$ cat src/rtl/div_iter_pkg.sv
// Shared types and handshake constants for the iterative divider.
package div_iter_pkg;
  typedef enum logic [1:0] {
    DIV_FREE    = 2'b00,
    DIV_BY_ZERO = 2'b01,
    DIV_ON      = 2'b10,
    DIV_END     = 2'b11
  } div_state_e;

  localparam logic DIV_RESULT_READY     = 1'b1;
  localparam logic DIV_RESULT_NOT_READY = 1'b0;
  localparam logic DIV_START            = 1'b1;
  localparam logic DIV_STOP             = 1'b0;
endpackage

$ cat src/rtl/div_iter_if.sv
// EX <-> divider request/response bundle.
interface div_iter_if #(
  parameter int WIDTH = 32
);
  logic               signed_div;
  logic [WIDTH-1:0]   opdata1;
  logic [WIDTH-1:0]   opdata2;
  logic               start;
  logic               annul;
  logic [2*WIDTH-1:0] result;
  logic               ready;
  logic               busy;

  modport master (
    output signed_div, opdata1, opdata2, start, annul,
    input  result, ready, busy
  );

  modport slave (
    input  signed_div, opdata1, opdata2, start, annul,
    output result, ready, busy
  );
endinterface

$ cat src/rtl/div_step.sv
// One restoring division step: shift in a dividend bit, trial-subtract the divisor.
module div_step #(
  parameter int WIDTH = 32
) (
  input  logic [WIDTH-1:0] rem_in,
  input  logic             bit_in,
  input  logic [WIDTH-1:0] divisor,
  output logic [WIDTH-1:0] rem_out,
  output logic             q
);
  logic [WIDTH:0] shifted;
  logic [WIDTH:0] trial;

  // rem_in < divisor, so bit WIDTH of the trial difference is a reliable borrow flag
  assign shifted = {rem_in, bit_in};
  assign trial   = shifted - {1'b0, divisor};
  assign q       = ~trial[WIDTH];
  assign rem_out = q ? trial[WIDTH-1:0] : shifted[WIDTH-1:0];
endmodule

$ cat src/rtl/div_iter.sv
// Multi-cycle signed/unsigned restoring divider; result = {remainder, quotient}.
module div_iter
  import div_iter_pkg::*;
#(
  parameter int WIDTH          = 32,
  parameter int BITS_PER_CYCLE = 1
) (
  input logic       clk,
  input logic       rst,
  div_iter_if.slave bus
);
  localparam int STEPS = WIDTH / BITS_PER_CYCLE;
  localparam int CNT_W = $clog2(STEPS + 1);
  localparam logic [CNT_W-1:0] CNT_LAST = CNT_W'(STEPS);

  div_state_e         state, state_n;
  logic [CNT_W-1:0]   cnt, cnt_n;
  logic [WIDTH-1:0]   rem, rem_n, dvd, dvd_n, dvsr, dvsr_n;
  logic               neg_quo, neg_quo_n, neg_rem, neg_rem_n;
  logic [2*WIDTH-1:0] result, result_n;
  logic               ready, ready_n;
  logic [WIDTH-1:0]   rem_step, dvd_step, fin_quo, fin_rem;

  // dvd shifts left each step; freed LSBs collect the quotient bits
  for (genvar k = 0; k < BITS_PER_CYCLE; k++) begin : g_step
    logic [WIDTH-1:0] r_in, d_in, r_out, d_out;
    logic             q;
    if (k == 0) begin : g_first
      assign r_in = rem;
      assign d_in = dvd;
    end else begin : g_next
      assign r_in = g_step[k-1].r_out;
      assign d_in = g_step[k-1].d_out;
    end
    div_step #(.WIDTH(WIDTH)) u_step (
      .rem_in (r_in),
      .bit_in (d_in[WIDTH-1]),
      .divisor(dvsr),
      .rem_out(r_out),
      .q      (q)
    );
    assign d_out = {d_in[WIDTH-2:0], q};
  end

  assign rem_step = g_step[BITS_PER_CYCLE-1].r_out;
  assign dvd_step = g_step[BITS_PER_CYCLE-1].d_out;
  assign fin_quo  = neg_quo ? -dvd : dvd;
  assign fin_rem  = neg_rem ? -rem : rem;

  always_comb begin
    state_n   = state;
    cnt_n     = cnt;
    rem_n     = rem;
    dvd_n     = dvd;
    dvsr_n    = dvsr;
    neg_quo_n = neg_quo;
    neg_rem_n = neg_rem;
    result_n  = result;
    ready_n   = ready;
    unique case (state)
      DIV_FREE: begin
        if (bus.start == DIV_START && !bus.annul) begin
          if (bus.opdata2 == '0) begin
            state_n = DIV_BY_ZERO;
          end else begin
            state_n   = DIV_ON;
            cnt_n     = '0;
            rem_n     = '0;
            dvd_n     = (bus.signed_div && bus.opdata1[WIDTH-1]) ? -bus.opdata1 : bus.opdata1;
            dvsr_n    = (bus.signed_div && bus.opdata2[WIDTH-1]) ? -bus.opdata2 : bus.opdata2;
            neg_quo_n = bus.signed_div && (bus.opdata1[WIDTH-1] ^ bus.opdata2[WIDTH-1]);
            neg_rem_n = bus.signed_div && bus.opdata1[WIDTH-1];
          end
        end
      end
      DIV_BY_ZERO: begin
        state_n  = DIV_END;
        result_n = '0;
        ready_n  = DIV_RESULT_READY;
      end
      DIV_ON: begin
        if (bus.annul) begin
          state_n  = DIV_FREE;
          result_n = '0;
          ready_n  = DIV_RESULT_NOT_READY;
        end else if (cnt != CNT_LAST) begin
          rem_n = rem_step;
          dvd_n = dvd_step;
          cnt_n = cnt + CNT_W'(1);
        end else begin
          state_n  = DIV_END;
          result_n = {fin_rem, fin_quo};
          ready_n  = DIV_RESULT_READY;
        end
      end
      DIV_END: begin
        if (bus.start == DIV_STOP) begin
          state_n  = DIV_FREE;
          result_n = '0;
          ready_n  = DIV_RESULT_NOT_READY;
        end
      end
      default: state_n = DIV_FREE;
    endcase
  end

  always_ff @(posedge clk or posedge rst) begin
    if (rst) begin
      state   <= DIV_FREE;
      cnt     <= '0;
      rem     <= '0;
      dvd     <= '0;
      dvsr    <= '0;
      neg_quo <= 1'b0;
      neg_rem <= 1'b0;
      result  <= '0;
      ready   <= DIV_RESULT_NOT_READY;
    end else begin
      state   <= state_n;
      cnt     <= cnt_n;
      rem     <= rem_n;
      dvd     <= dvd_n;
      dvsr    <= dvsr_n;
      neg_quo <= neg_quo_n;
      neg_rem <= neg_rem_n;
      result  <= result_n;
      ready   <= ready_n;
    end
  end

  assign bus.result = result;
  assign bus.ready  = ready;
  assign bus.busy   = (state == DIV_BY_ZERO) || (state == DIV_ON);
endmodule

$ cat src/flat_wrapper.sv
// flat-port wrapper written by rule: the top's interface ports become plain ports
module div_iter_flat import div_iter_pkg::*;
#(
  parameter int WIDTH          = 32,
  parameter int BITS_PER_CYCLE = 1
)
  (clk, rst, bus_signed_div, bus_opdata1, bus_opdata2, bus_start, bus_annul, bus_result, bus_ready, bus_busy);
  div_iter_if #(.WIDTH(WIDTH)) bus_i ();
  input logic clk;
  input logic rst;
  input wire logic [$bits(bus_i.signed_div)-1:0] bus_signed_div;
  input wire logic [$bits(bus_i.opdata1)-1:0] bus_opdata1;
  input wire logic [$bits(bus_i.opdata2)-1:0] bus_opdata2;
  input wire logic [$bits(bus_i.start)-1:0] bus_start;
  input wire logic [$bits(bus_i.annul)-1:0] bus_annul;
  output wire logic [$bits(bus_i.result)-1:0] bus_result;
  output wire logic [$bits(bus_i.ready)-1:0] bus_ready;
  output wire logic [$bits(bus_i.busy)-1:0] bus_busy;
  assign bus_i.signed_div = bus_signed_div;
  assign bus_i.opdata1 = bus_opdata1;
  assign bus_i.opdata2 = bus_opdata2;
  assign bus_i.start = bus_start;
  assign bus_i.annul = bus_annul;
  assign bus_result = bus_i.result;
  assign bus_ready = bus_i.ready;
  assign bus_busy = bus_i.busy;
  div_iter #(.WIDTH(WIDTH), .BITS_PER_CYCLE(BITS_PER_CYCLE)) u_core (.clk(clk), .rst(rst), .bus(bus_i));
endmodule
$ cat config.mk
export PLATFORM = asap7
export DESIGN_NAME = div_iter_flat
export DESIGN_NICKNAME = d
export VERILOG_FILES = /design/src/rtl/div_iter_pkg.sv /design/src/rtl/div_iter_if.sv /design/src/rtl/div_step.sv /design/src/rtl/div_iter.sv /design/src/flat_wrapper.sv
export SDC_FILE = /design/constraint.sdc
export NUM_CORES = 1
export LEC_CHECK = 0
export ABC_AREA = 1
export BUFFER_PORTS_ARGS = -buffer_cell BUFx2_ASAP7_75t_R
export CORE_MARGIN = 1
export CORE_UTILIZATION = 30
export CORNER = TC
export CTS_BUF_LIST = BUFx8_ASAP7_75t_R
export DETAILED_ROUTE_END_ITERATION = 8
export HOLD_SLACK_MARGIN = 3.0
export SETUP_SLACK_MARGIN = 2.0
export SYNTH_ARGS = -nofsm -noshare
export SYNTH_HDL_FRONTEND = slang
export SYNTH_SLANG_ARGS = --single-unit
$ cat constraint.sdc
# times in ps, capacitances in fF
create_clock -name clk -period 1392 [get_ports clk]
set_input_delay 69.6 -clock clk [delete_from_list [all_inputs] [get_ports clk]]
set_output_delay 69.6 -clock clk [all_outputs]
set_load 10 [all_outputs]
==> results.md, run 1 <==
* Cell area after synthesis at 239 sq um
* Hold_buf cts at 0
* Post-route ant nets at 0
* Detailed-route DRC error count at 0
* Final nets at 2236
* IO Pins at ~140
* H-tree levels at 4
* Final instance area at 261 sq um
* Least-Margin Pin Slew at about 310 ps
* Post-synth top cells: OAI21x1 (299), INVx1 (271), NAND2x1 (235)
* Clock Pin Slew Worst Setup and Hold Paths at 19 ps
* Port bufs at 134
* DP Area at 256 sq um
* Worst Skew at 7.53 ps
* Final WL at 5910 microns
* Drt pass-1 iters at 4
* Post-synthesis compound-gate area fraction at 28.2%
* Area share of fa/ha/maj cells after synthesis at 0.0853%
* GPL Wtd Cong at 0.594
* Largest net degree at the start of global routing at 86
* Pleak at about 190 nW
* Top sig layer: M5
* M3 wire length at 2800 microns
* Crit path max fanout at 45
* Yosys cell types at between 40 and 50
* Die Span X at roughly 30 microns
* XOR/XNOR Fraction of Synth Area at 10.3%
* CTS tree: done
* M2 Wirelength at 2450 microns
* Rows at 104
* RSZ-0062 raised after global routing: false
* Clock Power Share at 11.1%
* DR vias at 17300
* Setup violators final at 0
* First-pass GRT wire length at slightly below 9000 microns
* Flop pwr share at 25.1%
* Status: finished, final reports clean
* Hold Crit Class: input pin to register
* Synth Flop Type: DFFASRHQNx1
* Register area share after synthesis at between 20% and 30%
* Crit path DAT at roughly 700 ps
* Slew Limit Fails at 0
* Largest cells by area after synthesis: DFFASRHQNx1 (27%), OAI21x1 (15%), NAND2x1 (8.6%), XOR2x2 (8.2%), NOR2x1 (6.3%)
* Initial Utilization at 30.2%
* Synth async-reset ratio at 100%
* M4 routed WL at 515 microns
* N_diodes at 0
* Gr ovfl total at 0
* Max_cap viols at 0
* Period utilization at 46.9%
* Gate power share at 63.8%
* FF+latch count, synth at between 150 and 200
* Main combinational cell family by area after synthesis: compound AO/OA/AOI/OAI gates
* Drt wl/cell at 2.42 microns
* Top-count cell post-synth: OAI21x1
* Share of cells above drive strength 1 at 21.4%
* Area delta synth->final at 8.86%
* Fin crit period at roughly 650 ps
* Starting DRT DRC Count at 242
* Setup bufs post-CTS at 0
* Final setup TNS at 0 ps
* CP required at 1437 ps
* Sw power at 508 uW
* Post-CTS Resized at 0
* CTS root buffer: BUFx8
* Internal at 463 uW
* Core ar. at a little under 800 sq um
* Startpoint types: register
* Vias in the first global route at 15700
* CTS max path bufs at 2
* Routed vias/inst at 7.11
* Sink Count at 171
* Power per Cell Area at 3730 mW/mm^2
* Simple-Gate Fraction of Synth Area at 25.2%
* Cts bufs inserted at 17
* Crit. End Element: register
* Die H at 30.2 microns
* Slew headroom at 3.68%
* Synthesized area per cell at 0.124 sq um
* Cell accounting for the most synthesized area: DFFASRHQNx1
* Yosys top cell area share at 27.1%
* Final number of hold-violating endpoints at 0
* Total GRT Usage at 7.82%
* Switching share of power at a little over half
* Type of the worst setup path: register to register
* Post-DP HPWL at 4650 microns
* Count of mapped cells out of synthesis at 1937
* Worst vdd ir at approximately 0.0016 V
* Fmax at between 1.5 and 2 GHz
* Die Area at 915 sq um
* Yosys Warn Count at 1
* Insertion delay to the later sink of the worst-skew pair at roughly 72 ps
* Hold_ws at roughly 25 ps
[cell type report]
cell class | instances | area, sq um
clock buffers | 20 | 3.50
clock inverters | 11 | 1.05
fillers | 3810 | 531
inverters | 279 | 12.4
multi-input cells | 1380 | 153
flip-flops and latches | 171 | 64.8
well taps | 261 | 7.61
tie cells | 171 | 7.48
repair buffers | 146 | 10.8
[state kept, by name, indices dropped and copies added (netlist names)]
register	count
u_core.bus.result	64
u_core.dvd	32
u_core.dvsr	32
u_core.g_step.r_in	32
u_core.cnt	6
u_core.state	2
u_core.bus.ready	1
u_core.neg_quo	1
u_core.neg_rem	1
[logic make-up after synthesis]
logic type | after synthesis
compound gates | 587
xor+xnor | 154
fa+ha+maj | 1
buf+inv | 385
flops | 171
other cells | 1
simple gates | 638
[placed cells by master, fill, tap and decap left out, types with 35 or more instances in the layout]
cell / count
AND2x2: 72
AND3x1: 56
AO21x1: 73
AO22x1: 35
AOI21x1: 122
BUFx2: 134
DFFASRHQNx1: 171
INVx1: 269
NAND2x1: 235
NOR2x1: 173
OAI21x1: 299
TIEHIx1: 171
XOR2x2: 122
[worst max-delay path, cell delays in order (launching register included)]
cell,delay [ps]
DFFASRHQNx1,77
INVx1,99
AND3x1,56
INVx1,18
AO32x2,101
AO21x2,106
BUFx3,99
OAI21x1,35
[stage by stage]
step           instances  setup slack, ps  power [mW]  util, %
2_1_floorplan       2107              856       0.793        -
4_1_cts             2439              728       0.974     32.9
6_report            2439              739       0.970     32.9
5_1_grt             2439              712        1.01     32.9
3_3_place_gp        2408              741       0.862     32.3
3_5_place_dp        2408              733       0.866     32.3
[path summary, 6_finish.rpt]
path	start	endpoint	slack [ps]	cells after the start
max	u_core.state[1]	u_core.g_step[0].r_in[9]	739	7
min	bus_opdata2[0]	u_core.dvsr[0]	25	3
max reg2reg	u_core.state[1]	u_core.g_step[0].r_in[9]	739	7
min reg2reg	u_core.bus.result[31]	u_core.bus.result[31]	57	1
max in group asynchronous	rst	u_core.dvd[6]	1176	3
min in group asynchronous	rst	u_core.bus.result[17]	36	2
[layer usage]
metal  up-vias  GRT usage [%]
M1        6536              -
M2        9856           18.8
M3         839           15.2
M4         115           2.45
M5           0           1.70
M6           0              0
M7           -              0
[power by group through the flow]
stage	clock network, mW	logic [mW]	registers (mW)
2_1_floorplan	0	0.580	0.214
3_3_place_gp	0	0.616	0.246
3_5_place_dp	0	0.619	0.247
4_1_cts	0.110	0.621	0.244
5_1_grt	0.114	0.647	0.248
6_report	0.108	0.619	0.244
(Power assumes the default switching activity.)
==> run 2: changes to the inputs <==
--- a/config.mk
+++ b/config.mk
@@ -5,7 +5,7 @@
 export SDC_FILE = /design/constraint.sdc
 export NUM_CORES = 1
 export LEC_CHECK = 0
-export ABC_AREA = 1
+export ABC_AREA = 0
 export BUFFER_PORTS_ARGS = -buffer_cell BUFx2_ASAP7_75t_R
 export CORE_MARGIN = 1
 export CORE_UTILIZATION = 30
==> constraint.sdc (replaced) <==
# times in ps, capacitances in fF
create_clock -name clk -period 625 [get_ports clk]
set_input_delay 31.25 -clock clk [delete_from_list [all_inputs] [get_ports clk]]
set_output_delay 31.25 -clock clk [all_outputs]
set_load 10 [all_outputs]
==> run 2 against run 1 <==
Effect of this change: hold slack got worse by 16 ps; die area decreased by 21%; cell count decreased by 26%; area after synthesis decreased by 22%; routed wire length decreased by 28%; clock skew decreased by 1.8 ps; sequential cell count unchanged.
==> results.md, run 2 <==
* Internal at 1.25 mW
* Fill cell count at roughly 2900
* Starting DRT DRC Count at around 290
* Fmax at about 1.8 GHz
* Share of cells above drive strength 1 at 37.6%
* Clock Power Share at 11.2%
* Startpoint types: register
* Final nets at 1675
* CP required at 672 ps
* Worst reg2reg setup slack at 81 ps
* Sink Count at 171
* Vias in the first global route at 12200
* Yosys Warn Count at 1
* Cts bufs inserted at 17
* Largest net degree at the start of global routing at 91
* RSZ-0062 raised after global routing: false
* Reg area at ~65 sq um
* Fin crit period at 544 ps
* Final WL at 4260 microns
* M3 usage at 13.4%
* Gate power share at 61.6%
* Cell area after synthesis at 187 sq um
* First-pass GRT wire length at 6600 microns
* Largest register by flop count: u_core.bus.result
* Period utilization at between 80 and 90%
* Final setup TNS at 0 ps
* Total GRT Usage at 7.04%
* GR Layer Usage M4 at 1.74%
* Die H at 27.0 microns
* Core ar. at 618 sq um
* Yosys top cell area share at 34.7%
* Post-DP HPWL at 3350 microns
* H-tree levels at 4
* CTS tree: done
* Least-Margin Pin Slew at 214 ps
* Die Area at 727 sq um
* Worst Skew at 5.76 ps
* Synthesized area per cell at between 0.1 and 0.15 sq um
* Type of the worst setup path: register to register
* Grt peak-use layer: M2
* DR vias at 13400
* Rows at 92
* Drt pass-1 iters at 4
* Routed vias/inst at 7.45
* Worst R2R End: u_core.g_step[0].r_in[7]
* Worst r2r src: u_core.dvsr[0]
* Largest cells by area after synthesis: DFFASRHQNx1 (35%), XNOR2x2 (12%), OAI22x1 (5.1%), AO21x1 (4.6%), OA21x2 (4.2%)
* Most frequent cells in the layout: DFFASRHQNx1 (171), TIEHIx1 (171), XNOR2x2 (144), BUFx2 (137), INVx1 (118)
* Final number of hold-violating endpoints at 0
* CTS max path bufs at 2
* Worst Setup SP: u_core.dvsr[0]
* Power per Cell Area at about 11000 mW/mm^2
* Worst Reg-to-Reg Cells at 14
* FF+latch count, synth at 171
* Initial Utilization at 30.2%
* Setup violators final at 0
* Switching share of power at between 40% and 50%
* Hold_ws at 9.64 ps
* Crit path DAT at 592 ps
* Flop pwr share at 27.2%
* Status: finished, final reports clean
* GPL Wtd Cong at roughly 0.57
* Crit path max fanout at 22
* Max_cap viols at 0
* Slew headroom at 33.0%
* CTS root buffer: BUFx8
* Sw power at 1.01 mW
* Setup crit end: u_core.g_step[0].r_in[7]
* Detailed-route DRC error count at 0
* Drt wl/cell at 2.36 microns
* Yosys cell types at 33
* Count of mapped cells out of synthesis at 1343
* Multi-input gate area at between 100 and 150 sq um
* Slew Limit Fails at 0
* Register area share after synthesis at 34.7%
* Die Span X at 27.0 microns
* IO Pins at 135
* Worst hold start: bus_start
* Synth Flop Type: DFFASRHQNx1
* Crit. End Element: register
* Clock Pin Slew Worst Setup and Hold Paths at 19 ps
* Synth async-reset ratio at 100%
* N_diodes at 0
* Post-route ant nets at 0
* Top-count cell post-synth: DFFASRHQNx1
* Area delta synth->final at 13.0%
* Worst vdd ir at 0.00337 V
* Hold Crit Class: input pin to register
* Port bufs at 134
* Pleak at 153 nW
* Global routing usage on M2 at between 10% and 20%
* Max reg flops at 64
* Gr ovfl total at 0
* Power Total at 2.27 mW
* Post-synth top cells: DFFASRHQNx1 (171), XNOR2x2 (144), INVx1 (119)
* Insertion delay to the later sink of the worst-skew pair at 68 ps
* Cell accounting for the most synthesized area: DFFASRHQNx1
## run 2: changes by cell type after synthesis, sizes merged, moves of 92 or more
| cell | change |
|---|---|
| AOI21 | -92 |
| INV | -160 |
| NAND2 | -160 |
| NOR2 | -169 |
| OAI21 | -265 |
| XNOR2 | +115 |
## run 2: logic make-up (layout without fill, tap and decap cells)
group	after synthesis	count (layout)	synth area share [%]
AND/OR/NAND/NOR	360	360	17.3
AO/OA/AOI/OAI	409	409	25.1
other	1	171	0.0234
adder cells (fa/ha/maj)	18	18	1.30
XOR/XNOR	181	181	15.5
flip-flops	171	171	34.7
buffers and inverters	203	308	6.09
## run 2: area by class of cell
cell class	instances	area share [%]
Inverter	119	2.49
Sequential cell	171	30.7
Clock inverter	10	0.663
Tie cell	171	3.54
Multi-Input combinational cell	968	52.4
Timing Repair Buffer	157	5.81
Tap cell	184	2.54
Clock buffer	22	1.82
## run 2: metrics by stage
step	area [sq um]	setup WS (ps)	util, %	std cells
after CTS	211	83.7	34.1	1802
final	211	80.8	34.1	1802
after detailed placement	206	86.3	33.3	1767
after global routing	211	62.1	34.1	1802
after floorplan	194	128	-	1513
after global placement	206	92.3	33.3	1767
## run 2: power groups by stage
| stage | registers, mW | logic, mW | clock network, mW |
|---|---|---|---|
| 2_1_floorplan | 0.555 | 1.31 | 0 |
| 3_3_place_gp | 0.621 | 1.39 | 0 |
| 3_5_place_dp | 0.622 | 1.40 | 0 |
| 4_1_cts | 0.615 | 1.40 | 0.258 |
| 5_1_grt | 0.629 | 1.46 | 0.267 |
| 6_report | 0.616 | 1.40 | 0.254 |
## run 2: repair_timing
action	CTS	global route
hold endpoints to repair	7	0
hold buffers	3	0
setup buffers	0	0
gates resized for setup	0	0
## run 2: worst min path at each step
stage,endpoint,cells after the start
floorplan,u_core.dvsr[31],1
global placement,u_core.bus.result[43],1
detailed placement,u_core.bus.result[5],1
CTS,u_core.state[0],4
global route,u_core.dvsr[0],3
finish,u_core.state[0],4
## run 2: metal layers
| metal | wire [microns] | part of all wire (%) |
|---|---|---|
| M2 | 1800 | 42 |
| M3 | 1990 | 47 |
| M4 | 318 | 7.5 |
| M5 | 151 | 3.5 |
| M6 | 0 | 0 |
| M7 | 0 | 0 |
## run 2: worst max-delay path, stage by stage, from the launching register on
cell,delay (ps)
DFFASRHQNx1,67
INVx1,24
NAND2x1,15
FAx1,32
INVx1,17
MAJx2,31
MAJx2,31
AO21x1,30
AO21x1,34
AO22x1,36
AO221x1,37
XOR2x2,70
BUFx6f,42
OR3x1,23
AO32x1,25
==> run 3: changes to the inputs <==
--- a/config.mk
+++ b/config.mk
@@ -8,11 +8,12 @@
 export ABC_AREA = 0
 export BUFFER_PORTS_ARGS = -buffer_cell BUFx2_ASAP7_75t_R
 export CORE_MARGIN = 1
-export CORE_UTILIZATION = 30
+export CORE_UTILIZATION = 50
 export CORNER = TC
 export CTS_BUF_LIST = BUFx8_ASAP7_75t_R
 export DETAILED_ROUTE_END_ITERATION = 8
 export HOLD_SLACK_MARGIN = 3.0
+export PLACE_DENSITY = 0.71
 export SETUP_SLACK_MARGIN = 2.0
 export SYNTH_ARGS = -nofsm -noshare
 export SYNTH_HDL_FRONTEND = slang
==> run 3 against run 2 <==
Effect of this change: first-iteration DRC count increased by 29%; critical endpoint is now u_core.g_step[0].r_in[11]; largest power group unchanged; fmax down 1.5%; worst setup slack worse by 8.0 ps; combinational power is essentially flat; global-route usage up 3.5 points; sequential cell count unchanged; die area fell by 37%; cell count fell by 2.6%.
==> results.md, run 3 (synthesis results as in run 2) <==
* Final setup TNS at 0 ps
* Crit path buf inv count at 3
* Setup violators final at 0
* First-pass GRT wire length at 6240 microns
* Total GRT Usage at about a tenth
* Crit path max fanout at 18
* Slew Limit Fails at 0
* Most frequent cells in the layout: DFFASRHQNx1 (171), TIEHIx1 (171), XNOR2x2 (144), BUFx2 (137), INVx1 (118)
* H-tree levels at 4
* Drt pass-1 iters at 4
* Worst Hold Endpoint: u_core.dvsr[31]
* CTS tree: done
* Status: finished, final reports clean
* Vias in the first global route at between 10000 and 15000
* Detailed-route DRC error count at 0
* Multi-input gate area at 111 sq um
* GPL Wtd Cong at between 0.5 and 0.6
* Rows at 71
* Worst Reg-to-Reg Cells at 14
* Final nets at 1671
* Port bufs at 134
* Crit. End Element: register
* Drt wl/cell at approximately 2.3 microns
* Insertion delay to the later sink of the worst-skew pair at 68 ps
* Starting DRT DRC Count at between 300 and 400
* RSZ-0062 raised after global routing: false
* Post-CTS Resized at 0
* DR vias at 13500
* Hold_ws at 5.55 ps
* Max reg flops at 64
* Slew headroom at between 10% and 20%
* Worst vdd ir at 0.00292 V
* Worst R2R End: u_core.g_step[0].r_in[11]
* Pleak at 152 nW
* CTS max path bufs at 2
* Worst r2r src: u_core.dvsr[0]
* CTS root buffer: BUFx8
* Area delta synth->final at 12.5%
* Final number of hold-violating endpoints at 0
* Core ar. at 370 sq um
* Least-Margin Pin Slew at roughly 260 ps
* Die Span X at about 21 microns
* Gr ovfl total at 0
* Worst Skew at between 5 and 6 ps
* Type of the worst setup path: register to register
* Die H at 21.3 microns
* Worst hold start: bus_signed_div
* Startpoint types: register
* Largest register by flop count: u_core.bus.result
* Die Area at 455 sq um
* Fin crit period at 552 ps
* Crit path DAT at around 600 ps
* Crit path cell chain: INVx1 > NAND2x1 > FAx1 > INVx1 > MAJx2 > MAJx2 > AO21x1 > AO21x1 > AO22x1 > AO221x1 > XOR2x2 > BUFx3 > OR3x1 > AO32x1
* Worst reg2reg setup slack at 73 ps
* Kind of cell adding the most delay to the critical path: compound AO/OA/AOI/OAI gates
* Post-DP HPWL at about 3100 microns
* Final WL at 3970 microns
* Hold Crit Class: input pin to register
* Fill cell count at 2012
* Setup bufs post-CTS at 0
* Cts bufs inserted at 17
* IO Pins at 135
* Sink Count at 171
* CP max stage cell: DFFASRHQNx1
* Largest net degree at the start of global routing at 91
* Max_cap viols at 0
* Fmax at between 1.5 and 2 GHz
* Routed vias/inst at 7.67
* Period utilization at between 80% and 90%
* Reg area at between 60 and 70 sq um
* WHS Path Cells at 3
* Max incr delay on CP at 67 ps
* N_diodes at 0
* Power per Cell Area at approximately 11000 mW/mm^2
* Initial Utilization at 50.6%
* Share of cells above drive strength 1 at 37.4%
* Clock Pin Slew Worst Setup and Hold Paths at 21 ps
* Post-route ant nets at 0
* CP required at slightly below 700 ps
[run 3: cell types whose count changed in the layout (fill, tap and decap cells not counted), sizes merged]
cell	previous run	this run
BUF	179	170
CKINVDC	2	7
[run 3: worst reg2reg max path, delay by kind of cell (launching register included)]
family	cells	stage delay, ps
flops	1	67
xor+xnor	1	66
buf+inv	3	93
fa+ha+maj	3	95
compound gates	5	166
simple gates	2	46
[run 3: how the worst max path moves through the flow]
stage | startpoint | end | slack [ps] | cells past startpoint
floorplan | rst | u_core.bus.ready | 128 | 1
global placement | bus_opdata2[3] | u_core.dvsr[11] | 84 | 11
detailed placement | u_core.dvsr[0] | u_core.g_step[0].r_in[11] | 77 | 14
CTS | u_core.dvsr[0] | u_core.g_step[0].r_in[11] | 78 | 14
global route | u_core.dvsr[0] | u_core.g_step[0].r_in[11] | 54 | 14
finish | u_core.dvsr[0] | u_core.g_step[0].r_in[11] | 73 | 14
[run 3: where the power goes]
group / total (mW) / switching [mW] / internal [mW]
logic: 1.39 / 0.700 / 0.694
registers: 0.627 / 0.199 / 0.428
clock network: 0.254 / 0.143 / 0.110
total: 2.27 / 1.04 / 1.23
[run 3: repair_timing]
action | in CTS | in global routing
hold endpoints to repair | 2 | 2
setup endpoints to repair | 0 | 0
hold buffers | 2 | 1
[run 3: area by class of cell]
cell class | instances | area share (%)
multi-input combinational | 968 | 52.6
sequential | 171 | 30.8
timing repair buffer | 153 | 5.56
tie | 171 | 3.56
inverter | 119 | 2.50
tap | 142 | 1.97
clock inverter | 15 | 1.51
clock buffer | 17 | 1.42
[run 3: metrics by stage]
| step | total power [mW] | util (%) | setup slack [ps] | area [sq um] | std cells |
|---|---|---|---|---|---|
| 2_1_floorplan | 1.87 | - | 128 | 194 | 1513 |
| 6_report | 2.27 | 56.9 | 72.7 | 210 | 1756 |
| 4_1_cts | 2.27 | 56.9 | 77.8 | 210 | 1755 |
| 3_5_place_dp | 2.02 | 55.1 | 76.8 | 204 | 1721 |
| 3_3_place_gp | 2.01 | 55.1 | 84.2 | 204 | 1721 |
| 5_1_grt | 2.36 | 56.9 | 53.9 | 210 | 1756 |
[run 3: layer usage]
layer  GRT usage [%]  part of all wire, %  routed length [microns]
M2              29.1                   44                     1750
M3              18.0                   42                     1680
M4              3.27                   12                      469
M5              1.94                  1.8                       70
M6                 0                    0                        0
M7                 0                    0                        0
